<file path="src/rtl/alu_arb_pkg.sv">
// Shared types and constants for the two-port ALU arbiter/sequencer.
package alu_arb_pkg;

    localparam int OP_W       = 4;
    localparam int FLAG_W     = 3;
    localparam int FLAG_ZERO  = 0;
    localparam int FLAG_CARRY = 1;
    localparam int FLAG_OVF   = 2;

    typedef enum logic [1:0] {
        ST_IDLE = 2'd0,
        ST_BUSY = 2'd1,
        ST_RESP = 2'd2
    } arb_state_e;

    // Packs the ALU status lines into the {OVERFLOW, CARRY, ZERO} response field.
    function automatic logic [FLAG_W-1:0] pack_flags(
        input logic zero,
        input logic carry,
        input logic ovf
    );
        logic [FLAG_W-1:0] f;
        f             = '0;
        f[FLAG_ZERO]  = zero;
        f[FLAG_CARRY] = carry;
        f[FLAG_OVF]   = ovf;
        return f;
    endfunction

endpackage

</file>
<file path="src/rtl/alu_rr_arbiter.sv">
// Two-way round-robin grant: a sole requester wins outright, a tie goes to
// the requester that was not served last.
module alu_rr_arbiter (
    input  logic [1:0] valid,
    input  logic       last_gnt,
    output logic       gnt,
    output logic       gnt_valid
);

    always_comb begin
        gnt_valid = |valid;
        gnt       = 1'b0;
        if (&valid) begin
            gnt = ~last_gnt;
        end else begin
            gnt = valid[1];
        end
    end

endmodule

</file>
<file path="src/rtl/alu_arbiter.sv">
// Arbitrates two requesters onto one shared ALU, one operation in flight.
// Optional BUSY watchdog enabled by defining ALU_ARB_TIMEOUT_EN.
module alu_arbiter
    import alu_arb_pkg::*;
#(
    parameter int DATA_W         = 32,
    parameter int TIMEOUT_CYCLES = 16
) (
    input  logic              CK_REF,
    input  logic              RST_N,

    input  logic              REQ0_VALID,
    output logic              REQ0_READY,
    input  logic [OP_W-1:0]   REQ0_OP,
    input  logic [DATA_W-1:0] REQ0_A,
    input  logic [DATA_W-1:0] REQ0_B,

    input  logic              REQ1_VALID,
    output logic              REQ1_READY,
    input  logic [OP_W-1:0]   REQ1_OP,
    input  logic [DATA_W-1:0] REQ1_A,
    input  logic [DATA_W-1:0] REQ1_B,

    output logic              RSP0_VALID,
    output logic [DATA_W-1:0] RSP0_RESULT,
    output logic [FLAG_W-1:0] RSP0_FLAGS,
    output logic              RSP0_ERR,

    output logic              RSP1_VALID,
    output logic [DATA_W-1:0] RSP1_RESULT,
    output logic [FLAG_W-1:0] RSP1_FLAGS,
    output logic              RSP1_ERR,

    output logic              ALU_EN,
    output logic [OP_W-1:0]   ALU_OP,
    output logic [DATA_W-1:0] ALU_A,
    output logic [DATA_W-1:0] ALU_B,
    input  logic [DATA_W-1:0] ALU_OUT,
    input  logic              ALU_ZERO,
    input  logic              ALU_CARRY,
    input  logic              ALU_OVF,
    input  logic              ALU_DONE
);

    arb_state_e        state_q, state_d;
    logic              arb_gnt, arb_gnt_valid;
    logic              accept;
    logic              busy;
    logic              timeout_hit;
    logic              gnt_q;
    logic              last_gnt_q;
    logic [OP_W-1:0]   op_q;
    logic [DATA_W-1:0] a_q, b_q;
    logic [DATA_W-1:0] result_q;
    logic [FLAG_W-1:0] flags_q;
    logic [OP_W-1:0]   sel_op;
    logic [DATA_W-1:0] sel_a, sel_b;

    alu_rr_arbiter u_rr (
        .valid     ({REQ1_VALID, REQ0_VALID}),
        .last_gnt  (last_gnt_q),
        .gnt       (arb_gnt),
        .gnt_valid (arb_gnt_valid)
    );

    assign busy   = (state_q == ST_BUSY);
    assign accept = (state_q == ST_IDLE) && arb_gnt_valid;
    assign sel_op = arb_gnt ? REQ1_OP : REQ0_OP;
    assign sel_a  = arb_gnt ? REQ1_A  : REQ0_A;
    assign sel_b  = arb_gnt ? REQ1_B  : REQ0_B;

`ifdef ALU_ARB_TIMEOUT_EN
    localparam int CNT_W = $clog2(TIMEOUT_CYCLES + 1);

    logic [CNT_W-1:0] busy_cnt_q;
    logic             err_q;

    always_ff @(posedge CK_REF or negedge RST_N) begin
        if (!RST_N) begin
            busy_cnt_q <= '0;
        end else if (accept) begin
            busy_cnt_q <= '0;
        end else if (busy) begin
            busy_cnt_q <= busy_cnt_q + CNT_W'(1);
        end
    end

    // The count reads N-1 during the Nth BUSY cycle, so the limit fires on the last allowed one.
    assign timeout_hit = busy && !ALU_DONE && (busy_cnt_q == CNT_W'(TIMEOUT_CYCLES - 1));

    always_ff @(posedge CK_REF or negedge RST_N) begin
        if (!RST_N) begin
            err_q <= 1'b0;
        end else if (busy && ALU_DONE) begin
            err_q <= 1'b0;
        end else if (timeout_hit) begin
            err_q <= 1'b1;
        end
    end

    assign RSP0_ERR = RSP0_VALID && err_q;
    assign RSP1_ERR = RSP1_VALID && err_q;
`else
    logic unused_timeout_cfg;
    assign unused_timeout_cfg = ^TIMEOUT_CYCLES;
    assign timeout_hit        = 1'b0;
    assign RSP0_ERR           = 1'b0;
    assign RSP1_ERR           = 1'b0;
`endif

    always_ff @(posedge CK_REF or negedge RST_N) begin
        if (!RST_N) begin
            state_q <= ST_IDLE;
        end else begin
            state_q <= state_d;
        end
    end

    always_comb begin
        state_d = state_q;
        case (state_q)
            ST_IDLE: if (accept)                   state_d = ST_BUSY;
            ST_BUSY: if (ALU_DONE || timeout_hit)  state_d = ST_RESP;
            ST_RESP:                               state_d = ST_IDLE;
            default:                               state_d = ST_IDLE;
        endcase
    end

    // Request latches, result capture and round-robin history.
    always_ff @(posedge CK_REF or negedge RST_N) begin
        if (!RST_N) begin
            op_q       <= '0;
            a_q        <= '0;
            b_q        <= '0;
            gnt_q      <= 1'b0;
            last_gnt_q <= 1'b1;
            result_q   <= '0;
            flags_q    <= '0;
        end else begin
            if (accept) begin
                op_q  <= sel_op;
                a_q   <= sel_a;
                b_q   <= sel_b;
                gnt_q <= arb_gnt;
            end
            if (busy && ALU_DONE) begin
                result_q <= ALU_OUT;
                flags_q  <= pack_flags(ALU_ZERO, ALU_CARRY, ALU_OVF);
            end else if (timeout_hit) begin
                result_q <= '0;
                flags_q  <= '0;
            end
            if (state_q == ST_RESP) begin
                last_gnt_q <= gnt_q;
            end
        end
    end

    assign REQ0_READY = accept && !arb_gnt;
    assign REQ1_READY = accept &&  arb_gnt;

    assign ALU_EN = busy;
    assign ALU_OP = busy ? op_q : '0;
    assign ALU_A  = busy ? a_q  : '0;
    assign ALU_B  = busy ? b_q  : '0;

    assign RSP0_VALID  = (state_q == ST_RESP) && !gnt_q;
    assign RSP1_VALID  = (state_q == ST_RESP) &&  gnt_q;
    assign RSP0_RESULT = RSP0_VALID ? result_q : '0;
    assign RSP1_RESULT = RSP1_VALID ? result_q : '0;
    assign RSP0_FLAGS  = RSP0_VALID ? flags_q  : '0;
    assign RSP1_FLAGS  = RSP1_VALID ? flags_q  : '0;

endmodule

</file>
<file path="config.mk">
export PLATFORM = ihp-sg13g2
export DESIGN_NAME = alu_arbiter
export DESIGN_NICKNAME = d
export VERILOG_FILES = /design/src/rtl/alu_arb_pkg.sv /design/src/rtl/alu_rr_arbiter.sv /design/src/rtl/alu_arbiter.sv
export SDC_FILE = /design/constraint.sdc
export NUM_CORES = 1
export LEC_CHECK = 0
export BUFFER_PORTS_ARGS = -buffer_cell sg13g2_buf_2
export CORE_ASPECT_RATIO = 0.75
export CORE_MARGIN = 35
export CORE_UTILIZATION = 50
export CTS_BUF_LIST = sg13g2_buf_8
export CTS_CLUSTER_SIZE = 4
export DETAILED_ROUTE_END_ITERATION = 10
export PLACE_DENSITY = 0.94
export REMOVE_ABC_BUFFERS = 1
export SLEW_MARGIN = 5
export SYNTH_ARGS = -nofsm -noshare
export SYNTH_HDL_FRONTEND = slang
export SYNTH_HIERARCHICAL = 1
export SYNTH_SLANG_ARGS = --single-unit
</file>
<file path="constraint.sdc">
create_clock -name CK_REF -period 2.8 [get_ports CK_REF]
set_clock_uncertainty 0.05 [all_clocks]
set_input_delay 0.28 -clock CK_REF [delete_from_list [all_inputs] [get_ports CK_REF]]
set_output_delay 0.28 -clock CK_REF [all_outputs]
set_load 0.1 [all_outputs]
</file>
==> impl_metrics.toml, run 1 <==
[status]
result_of_the_run = "finished with violations"
violations = "max-fanout violations"

[timing]
drv_fanout = 1
finalHoldViolations = 0
setup_repair_after_global_routing_missed_its_margin = "false"
postLayoutSetupSlackWorst_ns = 0.851
relSlewSlack_pct = 84.8
timing.final.crit_period_ns = 1.95
finalCritPeriodShare_pct = 69.6
maxClockFrequency_mhz = 513
fin_worst_hold_slack_ns = 0.189
maxSlewViolCount = 0
timing_worst_slew_pin_value_ns = 0.382
finalSetupViolations = 0

[grt]
aggregate_global_routing_overflow = 0
first_pass_grt_wire_length_um = 43500
first_global_vias = 4936
maximum_number_of_pins_on_one_net_before_global_route_repair = 17
grt_util_overall_pct = 8.88
antenna_found_initial = 0

[setup_path]
worstSetupEndpointType = "output port"
timing.critical_path.from = "state_q[0]"
worst_ep_required_time_ns = 2.47
regToRegStartpoint = "last_gnt_q"
r2r-end = "b_q[20]"
worst_r2r_path_depth = 7
start_kind = "flop"
critical_path.endpoint = "ALU_A[22]"
timing.critical_path.fanout_max = 8
critPathKind = "flop to output port"
setup.reg_to_reg.worst_slack_ns = 1.12
cp.arrival_ns = 1.62

[clock_tree]
ctsHtreeMaxLevel = 4
cts_buffer_depth = 2
clock_sinks = 107
cts_made_buffers = 17
clk_root_buffer_cell = "sg13g2_buf_8"
holdBufCountCts = 0
cts_tree = "done"
cts_post_setup_buffers_inserted = 0
insertion_delay_ns = 0.23
clk_pin_slew_ns = 0.03
post_cts_resized = 0

[finish]
finish.net_count = 1018
stdcell_area_um2 = 13600
most-common-layout-cells = "sg13g2_buf_2 (322), sg13g2_mux2_1 (172), sg13g2_and2_1 (139)"
layout.cells.most_common = "sg13g2_buf_2"
diodes = 0
areaGrowthSynthToFinish_pct = 31.1
final.fill_count = 931
drive_above_1_share_pct = 40.4
postLayoutCoreUtil_pct = 67.6

[placed_design]
place_ws_ns = 1.01
dpl-instance-area_um2 = 13200
buffer_ports.inserted = 318
finalWeightedCongestion = 0.620
dp.final_hpwl_um = 27900

[floorplan]
nWellTaps = 0
die-height_um = 195
fp.coreArea_um2 = 20100
die_width_um = 236
boundaryPins = 321
std_cell_rows = 32
starting_density_of_the_core_pct = 51.6
die-area_um2 = 46000

[min_path]
hp-class = "input port to flop"
worstHoldStart = "ALU_OUT[6]"
worstHoldPathCells = 2

[logic_synthesis]
synth_area_per_cell_um2 = 21.9
synth-seq-cells = 107
synth_area_um2 = 10400
synthFlopType = "sg13g2_dfrbpq_1"
synth_cells = 474
synth_sequential_area_ratio_pct = 50.6
yosysWarnings = 4
netlist-cell-type-count = 17

[routing]
wl_um = 31900
via_per_inst = 5.48
drt_first_iter_violations = 302
route.antenna.remaining_nets = 0
routed_wire_length_per_instance_um = 37.7
detailroute.via_count = 4628
drtPass1Iterations = 4
drc = 0

[run]
max_cap_violations = 0

[power]
cellPowerDensity_nw_per_um2 = 610
vdd.ir_drop.worst_v = 0.00947
leakagePower_nw = 517
finalPower_w = 0.00829
## power by group
part	internal [W]	total [W]	switching, W
Combinational	0.00129	0.00405	0.00277
Clock	0.000448	0.000810	0.000361
Sequential	0.00312	0.00343	0.000309
## metrics by stage
step,TNS [ns],instances
3_5_place_dp,0,823
4_1_cts,0,845
6_report,0,845
5_1_grt,0,845
3_3_place_gp,0,823
2_1_floorplan,-107.06,437
## cells in the mapped netlist (2+ instances only)
cell / n / share of area, %
sg13g2_buf_8: 18 / 4.1
sg13g2_nand2b_1: 3 / 0.26
sg13g2_mux2_1: 172 / 30
sg13g2_inv_1: 5 / 0.26
sg13g2_buf_4: 2 / 0.28
sg13g2_buf_1: 9 / 0.63
sg13g2_nor2_1: 2 / 0.14
sg13g2_dfrbpq_1: 107 / 51
sg13g2_buf_2: 9 / 0.79
sg13g2_a21oi_1: 2 / 0.17
sg13g2_and2_1: 139 / 12
## registers in the layout (all words and copies together), names as in the netlist
register    cells
last_gnt_q      1
flags_q         3
state_q         2
gnt_q           1
b_q            32
op_q            4
result_q       32
a_q            32
## per-layer routing
| layer | vias up | wire (um) | GRT usage [%] |
|---|---|---|---|
| Metal2 | 2174 | 17400 | 21.9 |
| Metal3 | 43 | 14100 | 14.3 |
| Metal5 | - | 0 | 0 |
| Metal1 | 2411 | - | - |
| Metal4 | 0 | 351 | 0 |
## worst min path at each step
stage,slack [ns],endpoint
floorplan,0.22,last_gnt_q
global placement,0.25,last_gnt_q
detailed placement,0.26,b_q[23]
CTS,0.18,result_q[6]
global route,0.16,result_q[6]
finish,0.19,result_q[6]
## cell type report
cell class / count / area (um^2) / area share (%)
Timing Repair Buffer: 386 / 3390 / 24.9
Multi-Input combinational cell: 323 / 4490 / 33.1
Inverter: 5 / 27.2 / 0.200
Tie cell: 2 / 14.5 / 0.107
Clock inverter: 5 / 27.2 / 0.200
Clock buffer: 17 / 401 / 2.95
Sequential cell: 107 / 5240 / 38.6
## critical path, cell delays in order (launching register included)
cell	delay (ns)
sg13g2_dfrbpq_1	0.20
sg13g2_nor2b_2	0.15
sg13g2_buf_1	0.20
sg13g2_buf_1	0.16
sg13g2_buf_1	0.17
sg13g2_buf_1	0.17
sg13g2_and2_1	0.12
sg13g2_buf_2	0.22
## kinds of logic (layout without fill, tap and decap cells)
| group | Yosys count | count (layout) | share of synthesized area (%) |
|---|---|---|---|
| AO/OA/AOI/OAI | 2 | 2 | 0.175 |
| buffers and inverters | 43 | 413 | 6.05 |
| AND/OR/NAND/NOR | 149 | 149 | 13.1 |
| flip-flops | 107 | 107 | 50.6 |
| multiplexers | 172 | 172 | 30.1 |
| other | 1 | 2 | 0.0700 |
Note: power is estimated with default switching activity, not from simulation.
==> inputs of run 2 (changes only) <==
Settings changed: CORE_UTILIZATION 50 to 49, PLACE_DENSITY 0.94 to 0.92.
Clock period 2.8 ns to 1.9 ns, I/O delays scaled along.
==> impl_metrics.toml, run 2 (same netlist as run 1, synthesis figures left out) <==
[status]
result_of_the_run = "finished with violations"
violations = "max-fanout violations"

[setup_path]
start_kind = "flop"
cpMaxStageDelayCell = "sg13g2_nor2_1"
worst_ep_required_time_ns = 1.66
path_cells = "nand2b_1, nor2_1, buf_2, buf_2, and2_1, buf_2"
critical_path.n_buffers_inverters = 3
cp.arrival_ns = 1.40
critical_path.top_delay_family = "buffers and inverters"
timing.critical_path.fanout_max = 8
worst_path_largest_cell_delay_ns = 0.22
crit_top_cell = "sg13g2_buf_2"
critPathKind = "flop to output port"
worstSetupEndpointType = "output port"

[placed_design]
buffer_ports.inserted = 318
dp.final_hpwl_um = 27900
place_ws_ns = 0.502
dpl-instance-area_um2 = 13300
finalWeightedCongestion = 0.622

[timing]
finalSetupTns_ns = 0
setup_repair_after_global_routing_missed_its_margin = "false"
timing_worst_slew_pin_value_ns = 0.291
finalSetupViolations = 0
relSlewSlack_pct = 88.4
finalCritPeriodShare_pct = 86.3
finalHoldViolations = 0
postLayoutSetupSlackWorst_ns = 0.259
drv_fanout = 1
fin_worst_hold_slack_ns = 0.0949
maxClockFrequency_mhz = 610
timing.final.crit_period_ns = 1.64
maxSlewViolCount = 0

[grt]
first_global_vias = 4944
grt_util_overall_pct = 8.65
antenna_found_initial = 0
maximum_number_of_pins_on_one_net_before_global_route_repair = 17
aggregate_global_routing_overflow = 0
first_pass_grt_wire_length_um = 43300

[finish]
finish.net_count = 1030
reg.largest.list = "a_q x32, b_q x32, result_q x32"
most-common-layout-cells = "sg13g2_buf_2 (325), sg13g2_mux2_1 (172), sg13g2_and2_1 (139)"
diodes = 0
drive_above_1_share_pct = 40.6
stdcell_area_um2 = 13800
postLayoutCoreUtil_pct = 67.9
areaGrowthSynthToFinish_pct = 32.7
layout.cells.most_common = "sg13g2_buf_2"

[floorplan]
std_cell_rows = 32
die-area_um2 = 46600
boundaryPins = 321
die-height_um = 196
fp.coreArea_um2 = 20300
nWellTaps = 0
starting_density_of_the_core_pct = 51.2
die_width_um = 238

[routing]
drt_first_iter_violations = 283
wl_um = 31500
drtPass1Iterations = 4
drc = 0
routed_wire_length_per_instance_um = 36.8
detailroute.via_count = 4633
via_per_inst = 5.41
route.antenna.remaining_nets = 0

[power]
cellPowerDensity_nw_per_um2 = 895
leakagePower_nw = 525
vdd.ir_drop.worst_v = 0.0113

[clock_tree]
cts_made_buffers = 17
cts_tree = "done"
ctsHtreeMaxLevel = 4
cts_post_setup_buffers_inserted = 0
holdBufCountCts = 0
clk_root_buffer_cell = "sg13g2_buf_8"
clk_pin_slew_ns = 0.03
post_cts_resized = 0
cts_buffer_depth = 2
clock_sinks = 107
insertion_delay_ns = 0.23

[min_path]
hp-class = "input port to flop"

[run]
max_cap_violations = 0
-- run 2: area by class of cell --
cell class	instances	area [um^2]
fillers	926	6500
clock inverters	5	27.2
flip-flops and latches	107	5240
multi-input cells	323	4490
inverters	5	27.2
repair buffers	398	3560
tie cells	2	14.5
clock buffers	17	401
-- run 2: routing by layer --
metal	up-vias	global-route usage (%)	routed length, um	share of wire, %
Metal5	-	0	0	0
Metal4	0	0	270	0.86
Metal3	30	13.7	13800	44
Metal2	2163	21.7	17400	55
Metal1	2440	-	-	-
-- run 2: path summary, 6_finish.rpt --
check | from | endpoint | slack [ns] | depth (start not counted)
worst min-delay path | ALU_DONE | state_q[1] | 0.09 | 3
max in group asynchronous | RST_N | b_q[14] | 1.10 | 4
worst max register to register | last_gnt_q | b_q[11] | 0.57 | 7
worst min register to register | a_q[16] | a_q[16] | 0.27 | 1
min in group asynchronous | RST_N | result_q[17] | 0.26 | 2
worst max-delay path | state_q[1] | RSP1_RESULT[26] | 0.26 | 6
-- run 2: worst register-to-register path: cells and delay by family, from the launching register on --
| kind | cells | stage delay, ns |
|---|---|---|
| flip-flops | 1 | 0.17 |
| AO/OA/AOI/OAI | 1 | 0.12 |
| buffers and inverters | 4 | 0.51 |
| multiplexers | 2 | 0.36 |
-- run 2: per-stage QoR --
step           cells  total power (W)
3_5_place_dp     835           0.0112
4_1_cts          857           0.0124
6_report         857           0.0123
5_1_grt          857           0.0128
2_1_floorplan    437          0.00979
3_3_place_gp     835           0.0111
-- run 2: report_power, final --
part | switching, W | internal (W)
Sequential | 0.000462 | 0.00460
Combinational | 0.00412 | 0.00196
Clock | 0.000509 | 0.000660
Total | 0.00509 | 0.00722
